--- config.mk ---
export PLATFORM = ihp-sg13g2
export DESIGN_NAME = ip_codma_bus_arbiter
export DESIGN_NICKNAME = d
export VERILOG_FILES = /design/src/rtl/ip_codma_bus_arbiter.sv
export SDC_FILE = /design/constraint.sdc
export NUM_CORES = 1
export LEC_CHECK = 0
export BUFFER_PORTS_ARGS = -buffer_cell sg13g2_buf_4
export CAP_MARGIN = 5
export CORE_MARGIN = 20
export CORE_UTILIZATION = 40
export CTS_CLUSTER_DIAMETER = 60
export DETAILED_ROUTE_END_ITERATION = 7
export PLACE_DENSITY = 0.71
export SLEW_MARGIN = 20
export SYNTH_ARGS = -nofsm -noshare
export SYNTH_HDL_FRONTEND = slang
export SYNTH_SLANG_ARGS = --single-unit
--- constraint.sdc ---
create_clock -name clk_i -period 1.6 [get_ports clk_i]
set_input_delay 0.32 -clock clk_i [delete_from_list [all_inputs] [get_ports clk_i]]
set_output_delay 0.32 -clock clk_i [all_outputs]
set_load 0.1 [all_outputs]
--- src/rtl/ip_codma_bus_arbiter.sv ---
// CODMA memory bus arbiter: round-robin ownership between the read and
// write machines, bus request with grant timeout, and beat counting for
// the owner's burst. Event pulses and grants are all registered.
module ip_codma_bus_arbiter #(
  parameter int TIMEOUT_CYCLES = 256
) (
  input  logic       clk_i,
  input  logic       reset_i,
  input  logic       rd_req_i,
  input  logic [3:0] rd_size_i,
  output logic       rd_grant_o,
  output logic       rd_done_o,
  input  logic       wr_req_i,
  input  logic [3:0] wr_size_i,
  output logic       wr_grant_o,
  output logic       wr_done_o,
  input  logic       stop_i,
  output logic       mem_req_o,
  output logic       mem_write_o,
  output logic [3:0] mem_size_o,
  input  logic       mem_grant_i,
  input  logic       mem_beat_i,
  input  logic       mem_error_i,
  output logic [1:0] beat_count_o,
  output logic       busy_o,
  output logic       error_o,
  output logic       timeout_o,
  output logic       size_err_o
);

  localparam int TMO_W = (TIMEOUT_CYCLES > 2) ? $clog2(TIMEOUT_CYCLES) : 1;
  localparam logic [TMO_W-1:0] TMO_LAST = TMO_W'(TIMEOUT_CYCLES - 1);

  typedef enum logic [1:0] {
    ARB_IDLE = 2'd0,
    ARB_REQ  = 2'd1,
    ARB_XFER = 2'd2,
    ARB_DONE = 2'd3
  } arb_state_e;

  // Size code 3/8/9 are the only legal burst sizes.
  function automatic logic f_size_legal(input logic [3:0] size);
    case (size)
      4'd3, 4'd8, 4'd9: f_size_legal = 1'b1;
      default:          f_size_legal = 1'b0;
    endcase
  endfunction

  // Index of the final beat (beat total minus one) for a size code.
  function automatic logic [1:0] f_last_beat(input logic [3:0] size);
    case (size)
      4'd3:    f_last_beat = 2'd0;
      4'd8:    f_last_beat = 2'd1;
      4'd9:    f_last_beat = 2'd3;
      default: f_last_beat = 2'd0;
    endcase
  endfunction

  arb_state_e       r_state;
  arb_state_e       w_state_nxt;
  logic             r_last_wr, w_last_wr_nxt;
  logic             r_mem_write, w_mem_write_nxt;
  logic [3:0]       r_mem_size, w_mem_size_nxt;
  logic [1:0]       r_beat_cnt, w_beat_cnt_nxt;
  logic [1:0]       r_last_beat, w_last_beat_nxt;
  logic [TMO_W-1:0] r_tmo_cnt, w_tmo_cnt_nxt;
  logic             w_error_nxt, w_timeout_nxt, w_size_err_nxt;
  logic             w_win_any, w_win_wr;
  logic [3:0]       w_win_size;
  logic             r_mem_req, r_rd_grant, r_wr_grant, r_rd_done, r_wr_done;
  logic             r_busy, r_error, r_timeout, r_size_err;

  // Round-robin winner: on a tie the requester that did not own last wins.
  always_comb begin
    w_win_any  = rd_req_i | wr_req_i;
    w_win_wr   = wr_req_i & (~rd_req_i | ~r_last_wr);
    w_win_size = w_win_wr ? wr_size_i : rd_size_i;
  end

  // Next-state and next-value logic; stop beats bus error beats normal flow.
  always_comb begin
    w_state_nxt     = r_state;
    w_last_wr_nxt   = r_last_wr;
    w_mem_write_nxt = r_mem_write;
    w_mem_size_nxt  = r_mem_size;
    w_beat_cnt_nxt  = r_beat_cnt;
    w_last_beat_nxt = r_last_beat;
    w_tmo_cnt_nxt   = r_tmo_cnt;
    w_error_nxt     = 1'b0;
    w_timeout_nxt   = 1'b0;
    w_size_err_nxt  = 1'b0;
    if (stop_i) begin
      // Abort returns everything to its quiet idle values.
      w_state_nxt     = ARB_IDLE;
      w_mem_write_nxt = 1'b0;
      w_mem_size_nxt  = 4'd0;
      w_beat_cnt_nxt  = 2'd0;
      w_tmo_cnt_nxt   = {TMO_W{1'b0}};
    end else if (mem_error_i && (r_state == ARB_REQ || r_state == ARB_XFER)) begin
      w_state_nxt = ARB_IDLE;
      w_error_nxt = 1'b1;
    end else begin
      case (r_state)
        ARB_IDLE: begin
          if (w_win_any) begin
            w_mem_size_nxt  = w_win_size;
            w_mem_write_nxt = w_win_wr;
            if (f_size_legal(w_win_size)) begin
              w_last_wr_nxt   = w_win_wr;
              w_last_beat_nxt = f_last_beat(w_win_size);
              w_beat_cnt_nxt  = 2'd0;
              w_tmo_cnt_nxt   = {TMO_W{1'b0}};
              w_state_nxt     = ARB_REQ;
            end else begin
              w_size_err_nxt = 1'b1;
            end
          end else begin
            w_state_nxt = ARB_IDLE;
          end
        end
        ARB_REQ: begin
          if (mem_grant_i) begin
            w_beat_cnt_nxt = 2'd0;
            w_state_nxt    = ARB_XFER;
          end else if (r_tmo_cnt == TMO_LAST) begin
            w_timeout_nxt = 1'b1;
            w_state_nxt   = ARB_IDLE;
          end else begin
            w_tmo_cnt_nxt = r_tmo_cnt + TMO_W'(1);
          end
        end
        ARB_XFER: begin
          if (mem_beat_i) begin
            if (r_beat_cnt == r_last_beat) begin
              // Final beat: count holds so it stays visible through DONE.
              w_state_nxt = ARB_DONE;
            end else begin
              w_beat_cnt_nxt = r_beat_cnt + 2'd1;
            end
          end else begin
            w_beat_cnt_nxt = r_beat_cnt;
          end
        end
        ARB_DONE: begin
          w_state_nxt = ARB_IDLE;
        end
        default: begin
          w_state_nxt = ARB_IDLE;
        end
      endcase
    end
  end

  // State, bookkeeping and registered outputs derived from next values.
  always_ff @(posedge clk_i or posedge reset_i) begin
    if (reset_i) begin
      r_state     <= ARB_IDLE;
      r_last_wr   <= 1'b1;
      r_mem_write <= 1'b0;
      r_mem_size  <= 4'd0;
      r_beat_cnt  <= 2'd0;
      r_last_beat <= 2'd0;
      r_tmo_cnt   <= {TMO_W{1'b0}};
      r_mem_req   <= 1'b0;
      r_rd_grant  <= 1'b0;
      r_wr_grant  <= 1'b0;
      r_rd_done   <= 1'b0;
      r_wr_done   <= 1'b0;
      r_busy      <= 1'b0;
      r_error     <= 1'b0;
      r_timeout   <= 1'b0;
      r_size_err  <= 1'b0;
    end else begin
      r_state     <= w_state_nxt;
      r_last_wr   <= w_last_wr_nxt;
      r_mem_write <= w_mem_write_nxt;
      r_mem_size  <= w_mem_size_nxt;
      r_beat_cnt  <= w_beat_cnt_nxt;
      r_last_beat <= w_last_beat_nxt;
      r_tmo_cnt   <= w_tmo_cnt_nxt;
      r_mem_req   <= (w_state_nxt == ARB_REQ);
      r_rd_grant  <= (w_state_nxt == ARB_XFER) & ~w_mem_write_nxt;
      r_wr_grant  <= (w_state_nxt == ARB_XFER) &  w_mem_write_nxt;
      r_rd_done   <= (w_state_nxt == ARB_DONE) & ~w_mem_write_nxt;
      r_wr_done   <= (w_state_nxt == ARB_DONE) &  w_mem_write_nxt;
      r_busy      <= (w_state_nxt != ARB_IDLE);
      r_error     <= w_error_nxt;
      r_timeout   <= w_timeout_nxt;
      r_size_err  <= w_size_err_nxt;
    end
  end

  assign mem_req_o    = r_mem_req;
  assign mem_write_o  = r_mem_write;
  assign mem_size_o   = r_mem_size;
  assign rd_grant_o   = r_rd_grant;
  assign wr_grant_o   = r_wr_grant;
  assign rd_done_o    = r_rd_done;
  assign wr_done_o    = r_wr_done;
  assign beat_count_o = r_beat_cnt;
  assign busy_o       = r_busy;
  assign error_o      = r_error;
  assign timeout_o    = r_timeout;
  assign size_err_o   = r_size_err;

endmodule
After elaboration in Yosys (flattened, before gate mapping). Cells that the tools add are included.

Word-level logic and storage cells: 113. Input port bits: 16. Flip-flop bits (word level): 29. Latch bits: 0. Memory bits (writable): 0. Memories kept: 0. Memory bits (read-only): 0. Output and inout bits: 16.

Reduce and logical (&&, ||, !) cells: 13. Multipliers: 0. Shift-type cells: 0. Mux-type cells: 51. Equality and inequality tests: 19. Order comparisons: 0. Div/mod/pow operators: 0. Bitwise operators: 12. Add/sub/neg operators: 2.

Operators by type and width (number): two-way mux 8 bit (6); two-way mux 2 bit (15); two-way mux 1 bit (21); != test 3 bit (second input constant) (7); two-way mux 4 bit (5); one-hot mux 8 bit (2 select lines) (1); adder 8 x 1 -> 8 bit (second input constant) (1); equality test 2 bit (second input constant) (4); equality test 4 bit (second input constant) (2); equality test 8 bit (second input constant) (1); one-hot mux 2 bit (4 select lines) (1); AND reduction 7 bit (1); one-hot mux 2 bit (3 select lines) (1); AND reduction 6 bit (1); nonzero test 2 bit (3); AND 1 bit (5); NOT 1 bit (5); AND reduction 5 bit (1); equality test 2 x 1 -> 1 bit (second input constant) (2); equality test 4 x 2 -> 1 bit (second input constant) (1); one-hot mux 2 bit (2 select lines) (1); nonzero test 4 bit (1); AND reduction 3 bit (1); nonzero test 3 bit (1); 8 further kinds (9).

Logic depth before layout (Yosys ltp). Gate-level depths: netlist of run 1.

Depth after elaboration: 18. Gate-level depth with buffers: 7. Depth with buffers taken out: 5.

Worst setup path before layout of run 1. Ideal clock, no wire load.

Path type: register to register. Start: register r_beat_cnt[0] (netlist: beat_count_o[0]). End: register r_rd_grant (netlist: rd_grant_o). Stages on the path, launching flop included: 6. Data arrival time: 1.104 ns. Slack: 0.378 ns. Buffers on the path: 0. Library setup time: 0.118 ns. Cells stage by stage: dfrbpq_1 xnor2_1 nand4_1 o21ai_1 a22oi_1 and3_1.

Longest elaborated chain between the ends: 8.

RTL lines: start, declared (line 64) `logic [1:0] r_beat_cnt, w_beat_cnt_nxt;`; start signal, assigned (line 178) `r_beat_cnt <= w_beat_cnt_nxt;`; equality test 2 bit (line 134) `if (r_beat_cnt == r_last_beat) begin`; two-way mux 2 bit (line 134); two-way mux 2 bit (line 133) `if (mem_beat_i) begin`; one-hot mux 2 bit (4 select lines) (line 103) `case (r_state)`; two-way mux 2 bit (line 99) `end else if (mem_error_i && (r_state == ARB_REQ || r_state == ARB_XFER)) begin`; two-way mux 2 bit (line 92) `if (stop_i) begin`; equality test 2 bit (line 182) `r_rd_grant <= (w_state_nxt == ARB_XFER) & ~w_mem_write_nxt;`; AND 1 bit (line 182); end signal, assigned (line 182); end, declared (line 70) `logic r_mem_req, r_rd_grant, r_wr_grant, r_rd_done, r_wr_done;`.

Every way passes these cells. A chain may end at the register's enable or synchronous reset.

Final worst setup path of run 1.
Start: register r_tmo_cnt[0]. End: register r_rd_grant (netlist: rd_grant_o).

Longest elaborated chain between the ends: 8.

RTL lines: start, declared (line 66) `logic [TMO_W-1:0] r_tmo_cnt, w_tmo_cnt_nxt;`; start signal, assigned (line 163) `r_tmo_cnt <= {TMO_W{1'b0}};`; start signal, assigned (line 180) `r_tmo_cnt <= w_tmo_cnt_nxt;`; equality test 8 bit (line 125) `end else if (r_tmo_cnt == TMO_LAST) begin`; two-way mux 2 bit (line 125); two-way mux 2 bit (line 122) `if (mem_grant_i) begin`; one-hot mux 2 bit (4 select lines) (line 103); two-way mux 2 bit (line 99); two-way mux 2 bit (line 92); equality test 2 bit (line 182); AND 1 bit (line 182).

Every way passes these cells.

==> results of run 1 <==
synth_stat cells, types with 3 or more instances:
| library cell | n | area [µm²] |
|---|---|---|
| a21o_1 | 10 | 127.0 |
| a21oi_1 | 9 | 81.65 |
| a22oi_1 | 7 | 75.94 |
| and2_1 | 5 | 45.36 |
| and3_1 | 4 | 50.80 |
| buf_4 | 4 | 58.06 |
| dfrbpq_1 | 29 | 1421 |
| inv_1 | 11 | 59.88 |
| mux2_1 | 3 | 54.43 |
| mux2_2 | 5 | 99.79 |
| nand2_1 | 9 | 65.32 |
| nand2b_1 | 10 | 90.72 |
| nand3_1 | 7 | 63.50 |
| nand3b_1 | 6 | 76.20 |
| nand4_1 | 3 | 32.66 |
| nor2_1 | 10 | 72.58 |
| nor2b_1 | 3 | 27.22 |
| nor3_1 | 3 | 27.22 |
| o21ai_1 | 10 | 90.72 |
| or2_1 | 4 | 36.29 |
flip-flops by register name (all words and copies together), names as in the netlist, 2 cells and up:
signal / count
r_tmo_cnt: 8
mem_size_o: 4
beat_count_o: 2
r_last_beat: 2
r_state: 2
cell families after synthesis:
logic type	after synthesis	synth area share, %
buffers and inverters	17	4.729
multiplexers	8	5.432
AO/OA/AOI/OAI	38	14.24
XOR/XNOR	3	1.534
flip-flops	29	50.04
AND/OR/NAND/NOR	71	24.03
power by group:
group          switching [mW]  internal, mW
clock                   0.179         0.211
combinational           0.180         0.117
sequential             0.0210          1.05
worst max-delay path by stage:
| stage | start | end | slack [ps] |
|---|---|---|---|
| floorplan | beat_count_o[0] | rd_grant_o | 380 |
| global placement | rd_req_i | r_tmo_cnt[6] | 250 |
| detailed placement | rd_req_i | r_tmo_cnt[3] | 200 |
| CTS | r_tmo_cnt[1] | wr_grant_o | 300 |
| global route | r_tmo_cnt[1] | wr_grant_o | 220 |
| finish | r_tmo_cnt[0] | rd_grant_o | 290 |
routing by layer:
layer / global-route usage (%) / wire length [µm] / vias up
Metal5: 0 / 0 / -
Metal4: 0 / 139 / 0
Metal1: - / - / 693
Metal2: 13.58 / 3079 / 652
Metal3: 7.357 / 2236 / 30
final cells by class:
| type | instances | area [µm²] | area share [%] |
|---|---|---|---|
| clock buffers | 9 | 130.6 | 3.824 |
| clock inverters | 3 | 16.33 | 0.4780 |
| inverters | 11 | 59.88 | 1.753 |
| multi-input cells | 120 | 1285 | 37.60 |
| flip-flops and latches | 29 | 1421 | 41.58 |
| repair buffers | 38 | 504.4 | 14.76 |
stage by stage:
stage / setup WS [ps] / hold WS, ps
global route: 224.7 / 253.3
finish: 288.2 / 267.0
CTS: 303.3 / 259.5
floorplan: 377.5 / 293.5
global placement: 250.9 / 315.8
detailed placement: 203.0 / 324.4
worst register-to-register path: stages, from the launching register on:
cell      delay, ps
dfrbpq_1        230
and3_1          220
and4_1          220
o21ai_1         100
a22oi_1         250
and3_1          170
==> run metrics, run 1 <==
Hold Path Stages=2; fin area=3417 µm²; Mapped Nets=approximately 180; CTS root buffer=buf_4; Placed Cells=a little under 200; Initial Util=42.59%; CP arrival=between 1000 and 1500 ps; WL/cell=between 20 and 30 µm; max-fanout violation count=0; final worst path period share=about 80%; endpoint type of the worst setup path=register; status=finished, final reports clean; cell mode on critical path=and3_1; Worst R2R Start=r_tmo_cnt[0]; Well Taps=0; critical path class=register to register; # setup viols final=0; post-synthesis register bit count=29; Fillers=approximately 380; flop-to-flop setup slack=~290 ps; number of distinct library cells after synthesis=30; share of layout cells above drive strength 1=approximately 23%; Synth warnings=1; Post-Syn Instances=around 170; min-delay worst type=primary input to register; grt total ovfl=0; RSZ-0062 raised after global routing=no; commonest non-fill, non-tap cell in the layout=buf_4; largest net degree at the start of global routing=9; I/O pin total=32; slowest stage cell, crit path=a22oi_1; Via density=between 6 and 7; CTS resizes=0; gp weighted congestion=between 0.5 and 0.6; vias=approximately 1400; hold path start=stop_i; area of the core=around 6700 µm²; Reg clk slew, reported paths=~40 ps; Final #Nets=between 200 and 250; die area=15440 µm²; setup_tns=0 ps; Top Family by Delay on Critical Path=simple AND/OR/NAND/NOR gates; Slew Limit Fails=0; dpl cell area=roughly 3300 µm²; clk_skew=6.824 ps; worst vdd ir=0.005613 V; most frequent cells in the layout=buf_4, dfrbpq_1, inv_1; reg2reg path depth=5; maximum clock path buffer count=2; Power Density=between 500 and 600 nW/µm²; post-layout min period=between 1000 and 1500 ps; drt total wl=5455 µm; # clock sinks=29; worst slew pin tran=298.9 ps; Synth Area per Inst=between 15 and 20 µm²; Power Total=roughly 1.8 mW; first-pass GRT wire length=8632 µm; Post-Syn Area=2840 µm²; Critical Path RT=between 1500 and 2000 ps; number of global-route vias before repair=between 1000 and 1500; slew margin rel.=~90%; H-Tree Depth=3; CTS tree=built; antenna violations before repair=0; Reg2Reg Capture Point=rd_grant_o; Synth Flop Type=dfrbpq_1; final antenna diode count=0; GR Util All Layers=5.036%; CTS Buf Count=9; antenna viol nets, final=0; die height=about 120 µm; Seq/Total Area, Yosys=between 50% and 60%; Final Hold Vio Count=0; Critical Path Fanout Max=7; area delta synth->final=20.32%; DRT Pass-1 Iters=4; leakage=between 200 and 250 nW; FP Rows=21; final core occ=~50%; DRT iter0 DRCs=104; dpl hpwl=between 4000 and 5000 µm; Post-CTS Setup Bufs=0; CP bufs+invs=0; critical path depth=5; Max Cap Viol=0; CP max stage delay=roughly 250 ps; final non-filler cell total=210; type of element launching the critical path=register; Hold EP=error_o; # DRC=0; crit-path cells=and3_1 > and4_1 > o21ai_1 > a22oi_1 > and3_1; Worst-Skew Late Latency=roughly 220 ps; IO buf count=31; FMAX=0.7623 GHz; hold-fix buffer count after cts=0; DIE WIDTH=~120 µm
No activity file was read; power rests on OpenSTA's default activity.
==> run 2, diff against run 1 <==
==> constraint.sdc (replaced) <==
create_clock -name clk_i -period 1.3 [get_ports clk_i]
set_input_delay 0.26 -clock clk_i [delete_from_list [all_inputs] [get_ports clk_i]]
set_output_delay 0.26 -clock clk_i [all_outputs]
set_load 0.1 [all_outputs]
==> run 2 against run 1 <==
Die area stayed put. First-iteration DRC count is 41% lower. Register-to-register slack worse by 180 ps. Final cell count is 3.3% higher. Flip-flop and latch count stayed put. Via count is 1.8% lower. Count of clock-buffer cells in the layout stayed put. Cell area is 1.6% higher. Core utilization is 0.84 points higher. Wire length is 1.4% lower. Clock power is 21% higher. Critical path type unchanged.
==> run metrics, run 2 (synthesized netlist as in run 1, its figures left out) <==
Worst-Skew Late Latency=220 ps (about the same); RSZ-0062 raised after global routing=no; DIE WIDTH=124.3 µm (unchanged); CTS root buffer=buf_4; leakage=221.3 nW (-1.0%); Slew Limit Fails=0 (unchanged); crit path from=r_tmo_cnt[1]; min-delay worst type=primary input to register; post-layout min period=1187 ps (-124.6 ps); Critical Path RT=1400 ps (-290 ps); Metal2 usage=12.89% (-0.70 points); flop-to-flop setup slack=110 ps (-180 ps); DRT Pass-1 Iters=4 (unchanged); most frequent cells in the layout=buf_4, dfrbpq_1, inv_1; Top reg by flops=r_tmo_cnt; reg2reg path depth=6 (+1); max-fanout violation count=0 (unchanged); first-pass GRT wire length=8539 µm (-1.1%); Worst R2R Start=r_tmo_cnt[1]; number of global-route vias before repair=1366 (+3.0%); GR Util All Layers=5.089% (+0.052 points); fin area=3473 µm² (+1.6%); vias=1350 (-1.8%); antenna violations before repair=0 (unchanged); critical path class=register to register; clk_skew=3.166 ps (-3.658 ps); area of the core=6668 µm² (unchanged); CTS Buf Count=9 (unchanged); Power Density=622.0 nW/µm² (+21%); maximum clock path buffer count=2 (unchanged); antenna viol nets, final=0 (unchanged); die area=15440 µm² (unchanged); type of element launching the critical path=register; area delta synth->final=22.30%; final antenna diode count=0 (unchanged); endpoint type of the worst setup path=register; gp weighted congestion=0.5385 (+0.13%); final non-filler cell total=217 (+3.3%); final worst path period share=91.32% (+9.3 points); Initial Util=42.59% (unchanged); WHS=190.5 ps (-76.47 ps); Final Hold Vio Count=0 (unchanged); worst slew pin tran=202.0 ps (-96.88 ps); Max Cap Viol=0 (unchanged); drt total wl=5379 µm (-1.4%); grt total ovfl=0 (unchanged); max FFs per register=8 (unchanged); Reg clk slew, reported paths=40 ps (about the same); # clock sinks=29 (unchanged); Critical Path Fanout Max=7 (unchanged); die height=124.3 µm (unchanged); GR peak layer=Metal2; # setup viols final=0 (unchanged); IO buf count=31 (unchanged); slew margin rel.=91.94% (+3.9 points); WL/cell=24.79 µm (-4.6%); CTS tree=built; H-Tree Depth=3 (unchanged); dpl hpwl=4349 µm (+0.62%); Final #Nets=232 (+3.1%); # DRC=0 (unchanged); FMAX=0.8423 GHz (+10%); share of layout cells above drive strength 1=22.58% (-0.28 points); worst vdd ir=0.007858 V (+40%); setup_tns=0 ps (unchanged); GRT Metal3 Usage=7.905% (+0.55 points); Power Total=2.160 mW (+23%); DRT iter0 DRCs=61 (-41%); Reg2Reg Capture Point=rd_grant_o; FP Rows=21 (unchanged); largest net degree at the start of global routing=9 (unchanged); worst setup path endpoint=rd_grant_o; commonest non-fill, non-tap cell in the layout=buf_4; status=finished, final reports clean; Metal4 Use GR=0.2117% (+0.21 points); Placed Cells=204 (+3.0%); I/O pin total=32 (unchanged); CP arrival=1290 ps (-120 ps); dpl cell area=3309 µm² (+1.2%); Via density=6.221 (-5.0%); Well Taps=0 (unchanged)
-- run 2: layout make-up --
type	instances	area, µm²
multi-input cells	120	1292
flip-flops and latches	29	1421
clock inverters	3	16.33
inverters	11	59.88
fillers	371	3195
repair buffers	45	553.4
clock buffers	9	130.6
-- run 2: critical path, stage by stage (launching register included) --
cell,delay (ps)
dfrbpq_1,220
and3_1,220
and4_1,210
o21ai_1,80
a22oi_1,80
buf_2,130
and3_1,120
-- run 2: timing repair --
| item | CTS | global route |
|---|---|---|
| setup endpoints to repair | 0 | 12 |
| setup buffers | 0 | 1 |
| resized for setup | 0 | 2 |
| hold buffers | 0 | 0 |
-- run 2: per-stage QoR --
| stage | setup slack, ps | utilization (%) |
|---|---|---|
| 3_3_place_gp | 50.82 | 49.63 |
| 4_1_cts | 14.28 | 51.84 |
| 2_1_floorplan | 77.52 | - |
| 6_report | 112.8 | 52.08 |
| 5_1_grt | 36.75 | 52.08 |
| 3_5_place_dp | 36.58 | 49.63 |
-- run 2: report_power, final --
group / switching (mW) / total [mW] / internal (mW)
combinational: 0.221 / 0.372 / 0.151
clock: 0.213 / 0.472 / 0.259
sequential: 0.0246 / 1.32 / 1.29
total: 0.459 / 2.16 / 1.70
-- run 2: worst min-delay path by stage --
stage | start | endpoint | depth (start not counted)
after detailed placement | mem_size_o[2] | mem_size_o[2] | 2
after floorplan | r_tmo_cnt[7] | r_tmo_cnt[7] | 2
after CTS | stop_i | error_o | 2
after global placement | mem_size_o[0] | mem_size_o[0] | 2
after global routing | stop_i | error_o | 2
final | stop_i | error_o | 2
-- run 2: per-layer routing --
layer	wire [µm]	part of all wire (%)	up-vias
Metal3	2195	41	26
Metal4	149	2.8	0
Metal1	-	-	710
Metal2	3034	56	614
Metal5	0	0	-
==> run 3, diff against run 2 <==
--- a/config.mk
+++ b/config.mk
@@ -12,6 +12,7 @@
 export CTS_CLUSTER_DIAMETER = 60
 export DETAILED_ROUTE_END_ITERATION = 7
 export PLACE_DENSITY = 0.71
+export SETUP_SLACK_MARGIN = 0.3
 export SLEW_MARGIN = 20
 export SYNTH_ARGS = -nofsm -noshare
 export SYNTH_HDL_FRONTEND = slang
==> run 3 against run 2 <==
Count of clock-buffer cells in the layout rose by 3. Core utilization rose by 4.4 points. Critical path depth did not move. Highest routed layer unchanged. Clock skew rose by 3.8 ps. Wire length rose by 11%.
==> run metrics, run 3 (synthesized netlist as in run 1, its figures left out) <==
max-fanout violation count=0 (unchanged); CTS tree=built; critical path class=register to register; RSZ-0062 raised after global routing=yes; antenna viol nets, final=0 (unchanged); Power Density=594.8 nW/µm² (-4.4%); cell mode on critical path=buf_2; endpoint type of the worst setup path=register; Fillers=359 (-3.2%); FMAX=0.9581 GHz (+14%); slowest stage cell, crit path=dfrbpq_2; leakage=206.5 nW (-6.7%); CTS Buf Count=9 (unchanged); Final #Nets=256 (+10%); Placed Cells=202 (-0.98%); hold-fix buffer count after cts=0 (unchanged); DIE WIDTH=124.3 µm (unchanged); reg2reg path depth=6 (unchanged); Worst-Skew Late Latency=220 ps (about the same); Critical Path RT=1390 ps (about the same); CTS root buffer=buf_4; pre-CTS WS=75.63 ps (+39.05 ps); max FFs per register=8 (unchanged); min-delay worst type=primary input to register; slew margin rel.=90.57% (-1.4 points); number of global-route vias before repair=1512 (+11%); maximum clock path buffer count=2 (unchanged); GR Util All Layers=5.598% (+0.51 points); grt total ovfl=0 (unchanged); status=finished, final reports clean; WL/cell=24.43 µm (-1.5%); Well Taps=0 (unchanged); Initial Util=42.59% (unchanged); Via density=6.275 (+0.86%); crit-path cells=or3_1 > nor2_2 > a22oi_1 > buf_2 > buf_2 > nor2_1; post-layout min period=1044 ps (-143.4 ps); dpl hpwl=4449 µm (+2.3%); I/O pin total=32 (unchanged); area of the multi-input gates=1334 µm² (+3.2%); gp weighted congestion=0.5390 (about the same); first-pass GRT wire length=9705 µm (+14%); Power Total=2.241 mW (+3.8%); # clock sinks=29 (unchanged); Max Cap Viol=0 (unchanged); FP Rows=21 (unchanged); Top reg by flops=r_tmo_cnt; CP max stage delay=210 ps (about the same); share of layout cells above drive strength 1=31.15% (+8.6 points); area delta synth->final=32.72%; clk_skew=6.961 ps (+3.794 ps); final antenna diode count=0 (unchanged); final worst path period share=80.29% (-11 points); # setup viols final=0 (unchanged); most frequent cells in the layout=buf_4, buf_1, dfrbpq_1; setup_tns=0 ps (unchanged); H-Tree Depth=3 (unchanged); vias=1531 (+13%); Critical Path Fanout Max=6 (-1); area of the core=6668 µm² (unchanged); Final Hold Vio Count=0 (unchanged); final non-filler cell total=244 (+12%); CP arrival=1140 ps (-150 ps); register area=1439 µm² (+1.3%); Hold Path Stages=2 (unchanged); Reg clk slew, reported paths=40 ps (about the same); commonest non-fill, non-tap cell in the layout=buf_4; die height=124.3 µm (unchanged); flop-to-flop setup slack=260 ps (+140 ps); # DRC=0 (unchanged); worst slew pin tran=236.5 ps (+34.46 ps); largest net degree at the start of global routing=9 (unchanged); die area=15440 µm² (unchanged); worst setup margin=256.2 ps (+143.4 ps); final core occ=56.52% (+4.4 points); IO buf count=31 (unchanged); antenna violations before repair=0 (unchanged); Slew Limit Fails=0 (unchanged); DRT Pass-1 Iters=4 (unchanged); type of element launching the critical path=register; DRT iter0 DRCs=104 (+70%); worst vdd ir=0.01077 V (+37%); drt total wl=5960 µm (+11%)
[run 3: layout make-up]
type                            instances  share of cell area [%]
Timing Repair Buffer                   69                   20.37
Multi-Input combinational cell        120                   35.39
Clock inverter                          3                  0.4333
Inverter                               11                   1.589
Sequential cell                        29                   38.18
Clock buffer                           12                   4.044
[run 3: through the flow]
step                instance area (µm²)  hold slack, ps
floorplan                          2865           293.5
global placement                   3311           317.5
detailed placement                 3311           317.3
CTS                                3671           193.1
global route                       3769           180.6
finish                             3769           201.9
[run 3: routing by layer]
layer   routed length (µm)  global-route usage (%)  share of wire [%]
Metal2                3241                   15.64                 54
Metal3                2324                   7.722                 39
Metal4                 394                 0.06050                6.6
Metal5                   0                       0                  0
[run 3: power breakdown]
| part | internal [mW] | total (mW) | switching (mW) |
|---|---|---|---|
| sequential | 1.29 | 1.32 | 0.0228 |
| clock | 0.285 | 0.512 | 0.227 |
| combinational | 0.179 | 0.414 | 0.235 |
[run 3: timing repair]
item	4_1_cts	5_1_grt
resized for setup	15	10
setup endpoints to repair	16	20
pin swaps	18	7
cloned	0	0
setup buffers	20	7
[run 3: final timing paths]
check / from / endpoint
max: r_state[1] / rd_done_o
min: stop_i / error_o
max reg2reg: r_state[1] / rd_done_o
min reg2reg: mem_size_o[2] / mem_size_o[2]
max in group asynchronous: reset_i / mem_size_o[1]
min in group asynchronous: reset_i / r_tmo_cnt[0]
[run 3: worst max-delay path, delay by kind of cell, from the launching register on]
family	cells	cell delay, ps
flip-flops	1	210
buffers and inverters	2	200
AND/OR/NAND/NOR	3	400
AO/OA/AOI/OAI	1	110
